This design was run with a modified .lib file in place of the original IHP SG13G2 PDK's. Gate delays, capacitances and power were changed (see the excerpt below), so these are not the results of the original IHP SG13G2. The PDK's .lef, .gds and wire RC files are unchanged.

`src/rtl/alarm_trigger.sv`:
```
// alarm_trigger: consumer side of the alarm-setting interface.
// Latches the committed alarm time on ack_flag and compares it against the
// running clock time. It drives the buzzer and handles stop, bounded snooze
// and auto-timeout while ringing.
// Optional feature macro: BUZZER_PULSE_EN (buzzer toggles each second while ringing).
// Ports:
//   clk, rst          clock, asynchronous active-high reset
//   sec_tick          one-cycle pulse per second, aligned with the new cur_* time
//   cur_hours/minutes/seconds  running clock time
//   i_hours/i_minutes, on_off_alarm, ack_flag  setter interface (latched on ack_flag)
//   stop_button, snooze_button  debounced one-cycle pulses
//   buzzer, ringing, snoozing, snooze_cnt  registered status / drive outputs
module alarm_trigger #(
    parameter int unsigned SNOOZE_MIN = 5,
    parameter int unsigned MAX_SNOOZE = 3,
    parameter int unsigned RING_SEC   = 60
) (
    input  logic       clk,
    input  logic       rst,
    input  logic       sec_tick,
    input  logic [4:0] cur_hours,
    input  logic [5:0] cur_minutes,
    input  logic [5:0] cur_seconds,
    input  logic [4:0] i_hours,
    input  logic [5:0] i_minutes,
    input  logic       ack_flag,
    input  logic       on_off_alarm,
    input  logic       stop_button,
    input  logic       snooze_button,
    output logic       buzzer,
    output logic       ringing,
    output logic       snoozing,
    output logic [1:0] snooze_cnt
);

    localparam logic [1:0] MAX_CNT   = 2'(MAX_SNOOZE);
    localparam logic [7:0] RING_LIM  = 8'(RING_SEC);
    localparam logic [6:0] SNZ_MIN7  = 7'(SNOOZE_MIN);

    typedef enum logic [1:0] {
        IDLE    = 2'd0,
        RINGING = 2'd1,
        SNOOZE  = 2'd2
    } state_t;

    state_t     state_q, state_d;
    logic [4:0] al_h_q, al_h_d;
    logic [5:0] al_m_q, al_m_d;
    logic       al_en_q, al_en_d;
    logic [4:0] snz_h_q, snz_h_d;
    logic [5:0] snz_m_q, snz_m_d;
    logic [7:0] ring_cnt_q, ring_cnt_d;
    logic [1:0] snooze_cnt_q, snooze_cnt_d;
    logic       ringing_q, ringing_d;
    logic       snoozing_q, snoozing_d;

    // Snooze target: current time + SNOOZE_MIN with minute/hour wrap
    logic [6:0] min_sum;
    logic       min_wrap;
    logic [4:0] tgt_h;
    logic [5:0] tgt_m;

    always_comb begin
        min_sum  = 7'(cur_minutes) + SNZ_MIN7;
        min_wrap = (min_sum >= 7'd60);
        tgt_m    = min_wrap ? 6'(min_sum - 7'd60) : 6'(min_sum);
        if (!min_wrap)
            tgt_h = cur_hours;
        else if (cur_hours == 5'd23)
            tgt_h = 5'd0;
        else
            tgt_h = cur_hours + 5'd1;
    end

    // Match qualifiers: only on the tick that starts a new minute
    logic       at_minute;
    logic       alarm_match;
    logic       snooze_match;
    logic [7:0] ring_inc;

    always_comb begin
        at_minute    = sec_tick && (cur_seconds == 6'd0) && al_en_q;
        alarm_match  = at_minute && (cur_hours == al_h_q) && (cur_minutes == al_m_q);
        snooze_match = at_minute && (cur_hours == snz_h_q) && (cur_minutes == snz_m_q);
        ring_inc     = (ring_cnt_q == 8'hFF) ? 8'hFF : ring_cnt_q + 8'd1;
    end

    // Next-state and next-output logic
    always_comb begin
        state_d      = state_q;
        al_h_d       = al_h_q;
        al_m_d       = al_m_q;
        al_en_d      = al_en_q;
        snz_h_d      = snz_h_q;
        snz_m_d      = snz_m_q;
        ring_cnt_d   = ring_cnt_q;
        snooze_cnt_d = snooze_cnt_q;

        if (ack_flag) begin
            al_h_d  = i_hours;
            al_m_d  = i_minutes;
            al_en_d = on_off_alarm;
            // A new commit cancels any active alarm event
            if (state_q != IDLE) begin
                state_d      = IDLE;
                snooze_cnt_d = 2'd0;
            end
        end else begin
            unique case (state_q)
                IDLE: begin
                    if (alarm_match) begin
                        state_d      = RINGING;
                        ring_cnt_d   = 8'd0;
                        snooze_cnt_d = 2'd0;
                    end
                end
                RINGING: begin
                    if (sec_tick)
                        ring_cnt_d = ring_inc;
                    if (stop_button) begin
                        state_d      = IDLE;
                        snooze_cnt_d = 2'd0;
                    end else if (snooze_button && (snooze_cnt_q < MAX_CNT)) begin
                        state_d      = SNOOZE;
                        snooze_cnt_d = snooze_cnt_q + 2'd1;
                        snz_h_d      = tgt_h;
                        snz_m_d      = tgt_m;
                    end else if (snooze_button) begin
                        state_d      = IDLE;
                        snooze_cnt_d = 2'd0;
                    end else if (sec_tick && (ring_inc >= RING_LIM)) begin
                        state_d      = IDLE;
                        snooze_cnt_d = 2'd0;
                    end
                end
                SNOOZE: begin
                    if (stop_button) begin
                        state_d      = IDLE;
                        snooze_cnt_d = 2'd0;
                    end else if (snooze_match) begin
                        state_d    = RINGING;
                        ring_cnt_d = 8'd0;
                    end
                end
                default: begin
                    state_d      = IDLE;
                    snooze_cnt_d = 2'd0;
                end
            endcase
        end

        ringing_d  = (state_d == RINGING);
        snoozing_d = (state_d == SNOOZE);
    end

    always_ff @(posedge clk or posedge rst) begin
        if (rst) begin
            state_q      <= IDLE;
            al_h_q       <= 5'd0;
            al_m_q       <= 6'd0;
            al_en_q      <= 1'b0;
            snz_h_q      <= 5'd0;
            snz_m_q      <= 6'd0;
            ring_cnt_q   <= 8'd0;
            snooze_cnt_q <= 2'd0;
            ringing_q    <= 1'b0;
            snoozing_q   <= 1'b0;
        end else begin
            state_q      <= state_d;
            al_h_q       <= al_h_d;
            al_m_q       <= al_m_d;
            al_en_q      <= al_en_d;
            snz_h_q      <= snz_h_d;
            snz_m_q      <= snz_m_d;
            ring_cnt_q   <= ring_cnt_d;
            snooze_cnt_q <= snooze_cnt_d;
            ringing_q    <= ringing_d;
            snoozing_q   <= snoozing_d;
        end
    end

`ifdef BUZZER_PULSE_EN
    // Buzzer starts on at ring entry, toggles per second, off outside RINGING
    logic buzzer_q, buzzer_d;

    always_comb begin
        buzzer_d = 1'b0;
        if (state_d == RINGING) begin
            if (state_q != RINGING)
                buzzer_d = 1'b1;
            else if (sec_tick)
                buzzer_d = ~buzzer_q;
            else
                buzzer_d = buzzer_q;
        end
    end

    always_ff @(posedge clk or posedge rst) begin
        if (rst)
            buzzer_q <= 1'b0;
        else
            buzzer_q <= buzzer_d;
    end

    assign buzzer = buzzer_q;
`else
    assign buzzer = ringing_q;
`endif

    assign ringing    = ringing_q;
    assign snoozing   = snoozing_q;
    assign snooze_cnt = snooze_cnt_q;

endmodule

```
`config.mk`:
```
export PLATFORM = ihp-sg13g2
export DESIGN_NAME = alarm_trigger
export DESIGN_NICKNAME = d
export VERILOG_FILES = /design/src/rtl/alarm_trigger.sv
export SDC_FILE = /design/constraint.sdc
export NUM_CORES = 1
export LEC_CHECK = 0
export BUFFER_PORTS_ARGS = -buffer_cell sg13g2_buf_2
export CAP_MARGIN = 5
export CORE_ASPECT_RATIO = 0.9
export CORE_MARGIN = 20
export CORE_UTILIZATION = 45
export CTS_CLUSTER_DIAMETER = 30
export DETAILED_ROUTE_END_ITERATION = 10
export LIB_FILES = /design/modified/sg13g2_stdcell_typ_1p20V_25C.lib
export PLACE_DENSITY = 0.65
export SLEW_MARGIN = 20
export SYNTH_ARGS = -nofsm -noshare
export SYNTH_HDL_FRONTEND = slang
export SYNTH_SLANG_ARGS = --single-unit
```
`constraint.sdc`:
```
create_clock -name clk -period 1.4 [get_ports clk]
set_input_delay 0.14 -clock clk [delete_from_list [all_inputs] [get_ports clk]]
set_output_delay 0.14 -clock clk [all_outputs]
set_load 0.05 [all_outputs]
```
`ihp-sg13g2_excerpts/config.mk`:
```
# From ihp-sg13g2/config.mk (excerpt)
# The design's config.mk overrides what is set with ?=.
export DONT_USE_CELLS += \
sg13g2_lgcp_1 \
sg13g2_sighold \
sg13g2_slgcp_1 \
sg13g2_dfrbp_2
export IO_PLACER_V ?= Metal2
export IO_PLACER_H ?= Metal3
export MIN_ROUTING_LAYER    ?= Metal2
export MAX_ROUTING_LAYER    ?= Metal5
```
`ihp-sg13g2_excerpts/tech.lef`:
```
# From ihp-sg13g2/lef/sg13g2_tech.lef (excerpt)
LAYER Metal1
  TYPE ROUTING ;
  DIRECTION HORIZONTAL ;
  PITCH 0.42 ;
  WIDTH 0.16 ;
END Metal1
LAYER Metal2
  TYPE ROUTING ;
  DIRECTION VERTICAL ;
  PITCH 0.48 ;
  WIDTH 0.20 ;
END Metal2
LAYER Metal3
  TYPE ROUTING ;
  DIRECTION HORIZONTAL ;
  PITCH 0.42 ;
  WIDTH 0.20 ;
END Metal3
LAYER Metal4
  TYPE ROUTING ;
  DIRECTION VERTICAL ;
  PITCH 0.48 ;
  WIDTH 0.20 ;
END Metal4
LAYER Metal5
  TYPE ROUTING ;
  DIRECTION HORIZONTAL ;
  PITCH 0.42 ;
  WIDTH 0.20 ;
END Metal5
# From ihp-sg13g2/lef/sg13g2_stdcell.lef (excerpt)
SITE CoreSite
  CLASS CORE ;
  SIZE 0.48 BY 3.78 ;
END CoreSite
```
`ihp-sg13g2_excerpts/setRC.tcl`:
```
# From ihp-sg13g2/setRC.tcl (excerpt)
# Resistance in kohm and capacitance in pF, per um of wire. Final timing uses extracted values instead.
set_layer_rc -layer Metal2 -resistance 2.53519E-03 -capacitance 1.69121E-04
set_layer_rc -layer Metal3 -resistance 1.54329E-03 -capacitance 1.82832E-04
set_layer_rc -layer Metal4 -resistance 6.31424E-04 -capacitance 1.66454E-04
set_layer_rc -layer Metal5 -resistance 6.84051E-04 -capacitance 8.57431E-05
set_wire_rc -signal -resistance 2.07259E-03 -capacitance 1.73072E-04
set_wire_rc -clock -resistance 2.48603E-03 -capacitance 1.44812E-04
```
`ihp-sg13g2_excerpts/modified/cells.lib`:
```
/* modified .lib: these are not the original PDK's values */
/* Excerpt of the modified library that the flow read. It holds, for a selection of cell families,
   the type with the most instances after synthesis. It also covers part of the worst setup path
   after layout. Delay tables are given for some arcs of that path, cut to the rows and columns near
   its slews and loads. Of an arc's conditions, only those that set its delay on the path are kept.
   Further tables are examples, with their first few index points only. Everything else is left out.
   */
/* /design/modified/sg13g2_stdcell_typ_1p20V_25C.lib (modified) */
library (sg13g2_stdcell_typ_1p20V_25C) {
  delay_model : table_lookup;
  capacitive_load_unit (1,pf);
  leakage_power_unit : "1pW";
  time_unit : "1ns";
  voltage_unit : "1V";
  nom_voltage : 1.2;
  power_lut_template (POWER_7x7ds1) {
    variable_1 : input_transition_time;
    variable_2 : total_output_net_capacitance;
  }
  lu_table_template (TIMING_DELAY_7x7ds1) {
    variable_1 : input_net_transition;
    variable_2 : total_output_net_capacitance;
  }
  power_lut_template (passive_POWER_7x1ds1) {
    variable_1 : input_transition_time;
  }
  cell (sg13g2_a21o_1) {
    area : 12.7008;
    pin (X) {
      direction : "output";
      function : "((A1*A2)+B1)";
      timing () {
        related_pin : "B1";
        timing_sense : positive_unate;
        timing_type : combinational;
        when : "(A1 * !A2)";
        cell_fall (TIMING_DELAY_7x7ds1) {
          index_1 ("0.0186, 0.0966, 0.174");
          index_2 ("0.0234, 0.039, 0.0648");
          values ( \
            "0.0990419, 0.122049, 0.159253", \
            "0.120022, 0.143233, 0.180493", \
            "0.136104, 0.159437, 0.19681" \
          );
        }
      }
    }
    pin (A1) {
      direction : "input";
      capacitance : 0.00369591;
    }
    pin (A2) {
      direction : "input";
      capacitance : 0.00381798;
    }
    pin (B1) {
      direction : "input";
      capacitance : 0.00357902;
    }
  }
  cell (sg13g2_a21oi_1) {
    area : 9.072;
    cell_leakage_power : 119.056;
    pin (Y) {
      direction : "output";
      function : "!((A1*A2)+B1)";
    }
    pin (A1) {
      direction : "input";
      capacitance : 0.00409893;
    }
    pin (A2) {
      direction : "input";
      capacitance : 0.00414731;
    }
    pin (B1) {
      direction : "input";
      capacitance : 0.00391447;
    }
  }
  cell (sg13g2_and2_1) {
    area : 9.072;
    cell_leakage_power : 97.7031;
    pin (X) {
      direction : "output";
      function : "(A*B)";
      timing () {
        related_pin : "A";
        timing_sense : positive_unate;
        timing_type : combinational;
        cell_rise (TIMING_DELAY_7x7ds1) {
          index_1 ("0.0186, 0.0966, 0.174");
          index_2 ("0.001, 0.0234");
          values ( \
            "0.0338117, 0.0688918", \
            "0.0502285, 0.085805", \
            "0.0610016, 0.0969995" \
          );
        }
      }
    }
    pin (A) {
      direction : "input";
      capacitance : 0.00246628;
    }
    pin (B) {
      direction : "input";
      capacitance : 0.00246004;
    }
  }
  cell (sg13g2_buf_1) {
    area : 7.2576;
    cell_leakage_power : 75.0156;
    pin (X) {
      direction : "output";
      function : "A";
      timing () {
        related_pin : "A";
        timing_sense : positive_unate;
        timing_type : combinational;
        cell_fall (TIMING_DELAY_7x7ds1) {
          index_1 ("0.0186, 0.0966");
          index_2 ("0.0234, 0.039, 0.0648");
          values ( \
            "0.0712081, 0.0942308, 0.132111", \
            "0.0938098, 0.116876, 0.154787" \
          );
        }
      }
    }
    pin (A) {
      direction : "input";
      capacitance : 0.00244446;
    }
  }
  cell (sg13g2_dfrbpq_1) {
    area : 48.9888;
    cell_leakage_power : 464.57;
    pin (Q) {
      direction : "output";
      function : "IQ";
      timing () {
        related_pin : "CLK";
        timing_sense : non_unate;
        timing_type : rising_edge;
        cell_rise (TIMING_DELAY_7x7ds1) {
          index_1 ("0.0186, 0.0966, 0.174");
          index_2 ("0.001, 0.0234, 0.039");
          values ( \
            "0.134428, 0.190538, 0.22779", \
            "0.166739, 0.223344, 0.260695", \
            "0.188815, 0.245315, 0.282657" \
          );
        }
      }
    }
    pin (CLK) {
      direction : "input";
      capacitance : 0.00307434;
      internal_power () {
        rise_power (passive_POWER_7x1ds1) {
          index_1 ("0.0186, 0.0966");
          values ( \
            "0.00850604, 0.00820859" \
          );
        }
      }
    }
    pin (D) {
      direction : "input";
      capacitance : 0.00157578;
    }
    pin (RESET_B) {
      direction : "input";
      capacitance : 0.00564619;
    }
    ff (IQ,IQN) {
      clear : "RESET_B'";
      clocked_on : "CLK";
      next_state : "D";
    }
  }
  cell (sg13g2_inv_1) {
    area : 5.4432;
    cell_leakage_power : 57.9629;
    pin (Y) {
      direction : "output";
      function : "!(A)";
      timing () {
        related_pin : "A";
        timing_sense : negative_unate;
        timing_type : combinational;
        cell_rise (TIMING_DELAY_7x7ds1) {
          index_1 ("0.0186, 0.0966");
          index_2 ("0.001, 0.0234");
          values ( \
            "0.0146009, 0.0602768", \
            "0.0282817, 0.0904391" \
          );
        }
      }
    }
    pin (A) {
      direction : "input";
      capacitance : 0.0040431;
    }
  }
  cell (sg13g2_mux2_1) {
    area : 18.144;
    cell_leakage_power : 300.534;
    pin (X) {
      direction : "output";
      function : "(!S*A0)+(S*A1)";
      timing () {
        related_pin : "S";
        timing_sense : negative_unate;
        timing_type : combinational;
        when : "(A0 * !A1)";
        cell_rise (TIMING_DELAY_7x7ds1) {
          index_1 ("0.0186, 0.0966");
          index_2 ("0.001, 0.0234, 0.039");
          values ( \
            "0.0993833, 0.158931, 0.196499", \
            "0.128022, 0.18766, 0.225239" \
          );
        }
      }
      internal_power () {
        related_pin : "S";
        rise_power (POWER_7x7ds1) {
          index_1 ("0.0186, 0.0966");
          index_2 ("0.001, 0.0234, 0.039");
          values ( \
            "0.00998445, 0.0104031, 0.0104334", \
            "0.00988397, 0.0102814, 0.0103456" \
          );
        }
      }
    }
    pin (A0) {
      direction : "input";
      capacitance : 0.00286397;
    }
    pin (A1) {
      direction : "input";
      capacitance : 0.00297115;
    }
    pin (S) {
      direction : "input";
      capacitance : 0.00520182;
    }
  }
  cell (sg13g2_nand2_1) {
    area : 7.2576;
    cell_leakage_power : 61.7467;
    pin (Y) {
      direction : "output";
      function : "!(A*B)";
      timing () {
        related_pin : "B";
        timing_sense : negative_unate;
        timing_type : combinational;
        cell_fall (TIMING_DELAY_7x7ds1) {
          index_1 ("0.0966, 0.174, 0.3294");
          index_2 ("0.001, 0.0234");
          values ( \
            "0.0340258, 0.0940842", \
            "0.0421636, 0.111925", \
            "0.0526299, 0.141124" \
          );
        }
      }
    }
    pin (A) {
      direction : "input";
      capacitance : 0.00294365;
    }
    pin (B) {
      direction : "input";
      capacitance : 0.00303768;
    }
  }
  cell (sg13g2_nor2_1) {
    area : 7.2576;
    cell_leakage_power : 68.8265;
    pin (Y) {
      direction : "output";
      function : "!(A+B)";
    }
    pin (A) {
      direction : "input";
      capacitance : 0.00310149;
    }
    pin (B) {
      direction : "input";
      capacitance : 0.00297744;
    }
  }
  cell (sg13g2_nor3_1) {
    area : 9.072;
    pin (Y) {
      direction : "output";
      function : "!(A+B+C)";
      timing () {
        related_pin : "C";
        timing_sense : negative_unate;
        timing_type : combinational;
        cell_rise (TIMING_DELAY_7x7ds1) {
          index_1 ("0.0966, 0.174");
          index_2 ("0.001, 0.0234, 0.039");
          values ( \
            "0.0703366, 0.251082, 0.371774", \
            "0.08483, 0.277769, 0.398186" \
          );
        }
      }
    }
    pin (A) {
      direction : "input";
      capacitance : 0.0030712;
    }
    pin (B) {
      direction : "input";
      capacitance : 0.00308271;
    }
    pin (C) {
      direction : "input";
      capacitance : 0.00295674;
    }
  }
  cell (sg13g2_o21ai_1) {
    area : 9.072;
    cell_leakage_power : 91.1808;
    pin (Y) {
      direction : "output";
      function : "!((A1+A2)*B1)";
      timing () {
        related_pin : "A1";
        timing_sense : negative_unate;
        timing_type : combinational;
        cell_rise (TIMING_DELAY_7x7ds1) {
          index_1 ("0.0186, 0.0966, 0.174");
          index_2 ("0.001, 0.0234, 0.039");
          values ( \
            "0.0347576, 0.116286, 0.172112", \
            "0.0495811, 0.133137, 0.189109", \
            "0.0592197, 0.147558, 0.203735" \
          );
        }
      }
    }
    pin (A1) {
      direction : "input";
      capacitance : 0.00414701;
    }
    pin (A2) {
      direction : "input";
      capacitance : 0.00410894;
    }
    pin (B1) {
      direction : "input";
      capacitance : 0.00394784;
    }
  }
  cell (sg13g2_or2_1) {
    area : 9.072;
    cell_leakage_power : 65.4901;
    pin (X) {
      direction : "output";
      function : "(A+B)";
      timing () {
        related_pin : "A";
        timing_sense : positive_unate;
        timing_type : combinational;
        cell_rise (TIMING_DELAY_7x7ds1) {
          index_1 ("0.0186, 0.0966, 0.174");
          index_2 ("0.001, 0.0234, 0.039");
          values ( \
            "0.0326927, 0.0709578, 0.0961489", \
            "0.0542476, 0.0928162, 0.118038", \
            "0.0681483, 0.107221, 0.132419" \
          );
        }
      }
    }
    pin (A) {
      direction : "input";
      capacitance : 0.00246875;
    }
    pin (B) {
      direction : "input";
      capacitance : 0.00229712;
    }
  }
  cell (sg13g2_xor2_1) {
    area : 14.5152;
    cell_leakage_power : 177.424;
    pin (X) {
      direction : "output";
      function : "(A^B)";
      timing () {
        related_pin : "A";
        timing_sense : non_unate;
        timing_type : combinational;
        cell_rise (TIMING_DELAY_7x7ds1) {
          index_1 ("0.0186, 0.0966");
          index_2 ("0.001, 0.0234");
          values ( \
            "0.0293631, 0.0953335", \
            "0.0436698, 0.111883" \
          );
        }
      }
      internal_power () {
        related_pin : "B";
        rise_power (POWER_7x7ds1) {
          index_1 ("0.0186, 0.0966");
          index_2 ("0.001, 0.0234, 0.039");
          values ( \
            "0.00875743, 0.00824142, 0.00797464", \
            "0.0078986, 0.00783018, 0.00765782" \
          );
        }
      }
    }
    pin (A) {
      direction : "input";
      capacitance : 0.00723904;
    }
    pin (B) {
      direction : "input";
      capacitance : 0.00647087;
    }
  }
}
```
Results with the modified .lib:
---- Cells and area after synthesis, for the excerpt's cell types ----
instances and area
  library cell      count  area of all instances (um^2)
  dfrbpq_1          35     1,714.6
  xor2_1            25     362.9
  o21ai_1           25     226.8
  nand2_1           21     152.4
  mux2_1            16     290.3
  nor2_1            11     79.8
  inv_1             11     59.9
  a21oi_1           9      81.6
  a21o_1            8      101.6
  nor3_1            7      63.5
  and2_1            5      45.4
  buf_1             5      36.3
  or2_1             2      18.1
  other types (17)  55     625.8
  all cells         235    3,859.0

---- Worst setup path after layout, arc by arc ----
Loads are pin plus wire capacitance. Wire resistance can move a delay away from a plain table lookup.
launch
  kind .................................... reg-to-reg
  launch clock arrival .................... 0.1438 ns
arc by arc
  library cell  timing arc  edge in and out  input wire delay (ns)  input transition (ns)  fanout  output load (pF)  cell delay (ns)
  dfrbpq_1      CLK -> Q    rise -> rise     0.0000                 0.0293                 7       0.0354            0.2235
  nand2b_1      B -> Y      rise -> fall     0.0002                 0.1278                 6       0.0334            0.1267
  nor3_1        C -> Y      fall -> rise     0.0001                 0.1159                 3       0.0139            0.1797
  nand2_1       B -> Y      rise -> fall     0.0001                 0.1854                 2       0.0082            0.0656
  a21o_1        B1 -> X     fall -> fall     0.0001                 0.0426                 7       0.0396            0.1287
  buf_1         A -> X      fall -> fall     0.0005                 0.0846                 7       0.0378            0.1112
  mux2_1        S -> X      fall -> rise     0.0006                 0.0808                 1       0.0023            0.1257
at the end point
  arrival ................................. 1.1066 ns
  data required time ...................... 1.4455 ns
  setup slack ............................. 0.3389 ns

Results with the modified .lib:
==> flow_metrics.tcl <==
set metrics [dict create \
    status "complete, no violations" \
    path_delay_family "simple AND/OR/NAND/NOR gates" \
    cp_slowest_cell "dfrbpq_1" \
    hp-class "input pin to flip-flop" \
    skew_ns 0.004704 \
    die-area_um2 17590 \
    most-common-layout-cells "buf_2, dfrbpq_1, o21ai_1, xor2_1, nand2_1" \
    cp_max_fo 7 \
    holdCritStartpoint "on_off_alarm" \
    postCtsSetupRepairBufs 0 \
    fp.dieH_um 127.9 \
    synth-compound-area-share_pct 12.41 \
    r2r_end "snz_m_q[2]$_DFFE_PP0P_" \
    drv_fanout 0 \
    coreArea_um2 8103 \
    clock-sinks 35 \
    whs_path_depth 3 \
    grt_antenna_before_repair 0 \
    cp.arrival_ns 1.11 \
    pin_count 40 \
    reg2regPathDepth 6 \
    drtPass1Iterations 4 \
    seq_area_frac_synth_pct 44.43 \
    io_buffers 39 \
    syn_area_um2 3859 \
    fmax_mhz 942.4 \
    yosys_warnings 1 \
    tightest_slew_ns 0.2132 \
    setup_viol 0 \
    finalWirelength_um 7458 \
    cp-start-kind "flip-flop" \
    dp_cells 274 \
    slowest_delay_ns 0.22 \
    fp.dieW_um 137.6 \
    drive_gt1_share_pct 19.44 \
    synthTopCellsByArea "dfrbpq_1, xor2_1, mux2_1, o21ai_1, nand2_1" \
    synth_comb_area_leader "simple AND/OR/NAND/NOR gates" \
    layout_commonest_cell "buf_2" \
    crit_buf_inv 1 \
    synth_mux_area_share_pct 7.523 \
    fin_crit_ns 1.061 \
    cts_resized 0 \
    taps 0 \
    drc_errors 0 \
    grt_pass1_vias 1820 \
    r2r_slack_ns 0.34 \
    syn_nets 270 \
    gr-total-overflow 0 \
    netlist_instances 235 \
    wl_per_cell_um 25.90 \
    insertedDiodeCount 0 \
    vias_per_cell 6.059 \
    min_to "al_en_q$_DFFE_PP0P_" \
    cts_root_buffer "buf_4" \
    critPathRequiredTime_ns 1.45 \
    path_clk_slew_ns 0.03 \
    holdBufCountCts 0 \
    clock_latency_ns 0.14 \
    syn_area_per_cell_um2 16.42 \
    crit_chain "nand2b_1 -> nor3_1 -> nand2_1 -> a21o_1 -> buf_1 -> mux2_1" \
    tritoncts "done" \
    p_leak_uw 0.2545 \
    dp_hpwl_um 5889 \
    crit_type "flip-flop to flip-flop" \
    yosysTopAreaCellShare_pct 44.43 \
    htree_levels 3 \
    gp_congestion 0.5282 \
    nets 320 \
    numCtsBuffers 9 \
    clockBufferDepth 2 \
    yosysTopAreaCell "dfrbpq_1" \
    final_cell_count_no_fill 288 \
    start_util_pct 47.63 \
    power.density_nw_per_um2 425.4 \
    grt_max_degree 9 \
    cp-end-kind "flip-flop" \
    yosys_register_bits 35 \
    drt-initial-drc-count 54 \
    worstReg2RegStart "buzzer$_DFF_PP0_" \
    maxSlewViolCount 0 \
    synth-simple-area-share_pct 20.31 \
    fin_crit_sh_pct 75.79 \
    finalHoldViolations 0 \
    fin_setup_tns_ns 0 \
    grt_pass1_wl_um 11680 \
    syn_to_final_growth_pct 12.55 \
    relSlewSlack_pct 91.50 \
    synth_xor_area_share_pct 10.53 \
    ys_types 30 \
    synth-main-ff-cell "dfrbpq_1" \
    placementRows 22 \
    vias 1745 \
    grt_usage_pct 6.137 \
    ir_drop_v 0.006281 \
    ant_nets 0 \
    rsz0062_at_grt "false" \
    drv_cap 0 \
]
## cell families after synthesis
family | count (synthesis)
buffers and inverters | 22
xor gates and xnor gates | 28
and+or+nand+nor | 86
DFF | 35
muxes | 16
AOI/OAI and AO/OA | 48
## where the power goes
group	internal (uW)	switching, uW
clock	271	263
sequential	1060	24.8
combinational	108	119
total	1440	407
## how the worst max path moves through the flow
stage | start | to | slack, ns | depth (start not counted)
floorplan | buzzer$_DFF_PP0_ | snz_h_q[0]$_DFFE_PP0P_ | 0.44 | 7
global placement | buzzer$_DFF_PP0_ | snz_m_q[2]$_DFFE_PP0P_ | 0.39 | 6
detailed placement | buzzer$_DFF_PP0_ | snz_m_q[2]$_DFFE_PP0P_ | 0.35 | 6
CTS | buzzer$_DFF_PP0_ | snz_m_q[2]$_DFFE_PP0P_ | 0.35 | 6
global route | buzzer$_DFF_PP0_ | snz_m_q[2]$_DFFE_PP0P_ | 0.28 | 6
finish | buzzer$_DFF_PP0_ | snz_m_q[2]$_DFFE_PP0P_ | 0.34 | 6
## cell type report
type	instances	area, um^2
flip-flops and latches	35	1715
multi-input cells	178	1960
inverters	11	59.88
clock buffers	14	176.0
fillers	471	3759
repair buffers	50	433.6
## Yosys cell counts (4+ instances only)
| cell type | n |
|---|---|
| nand4_1 | 4 |
| inv_1 | 11 |
| nand3_1 | 8 |
| a22oi_1 | 5 |
| mux2_1 | 16 |
| nor3_1 | 7 |
| and2_1 | 5 |
| xor2_1 | 25 |
| buf_1 | 5 |
| o21ai_1 | 25 |
| nor4_1 | 5 |
| dfrbpq_1 | 35 |
| nand2b_1 | 10 |
| nor2_1 | 11 |
| nand2_1 | 21 |
| a21oi_1 | 9 |
| a21o_1 | 8 |
## per-stage QoR
stage	hold WS (ns)	utilization (%)	setup WS, ns	instance area (um^2)	power, uW
after CTS	0.09260	53.61	0.3491	4344	1863
after global routing	0.08917	53.61	0.2809	4344	1926
after floorplan	0.1929	-	0.4424	3859	1244
after global placement	0.2200	51.43	0.3939	4168	1317
final	0.1014	53.61	0.3389	4344	1848
after detailed placement	0.2233	51.43	0.3534	4168	1321
## metal layers
layer / up-vias / wire [um] / global-route usage (%)
Metal1: 942 / - / -
Metal2: 783 / 3712 / 14.78
Metal3: 20 / 3626 / 10.36
Metal4: 0 / 119 / 0
Metal5: - / 0 / 0
## worst min-delay path, delay by kind of cell
family | cells | cell delay (ns)
AND/OR/NAND/NOR | 1 | 0.02
AO/OA/AOI/OAI | 1 | 0.02
buffers and inverters | 1 | 0.04
## sequential cells by signal (all words and copies together) (netlist names)
name	count
snooze_cnt	2
snoozing	1
snz_h_q	5
al_en_q	1
buzzer	1
snz_m_q	6
al_m_q	6
ring_cnt_q	8
al_h_q	5
Note: power is estimated with default switching activity, not from simulation.
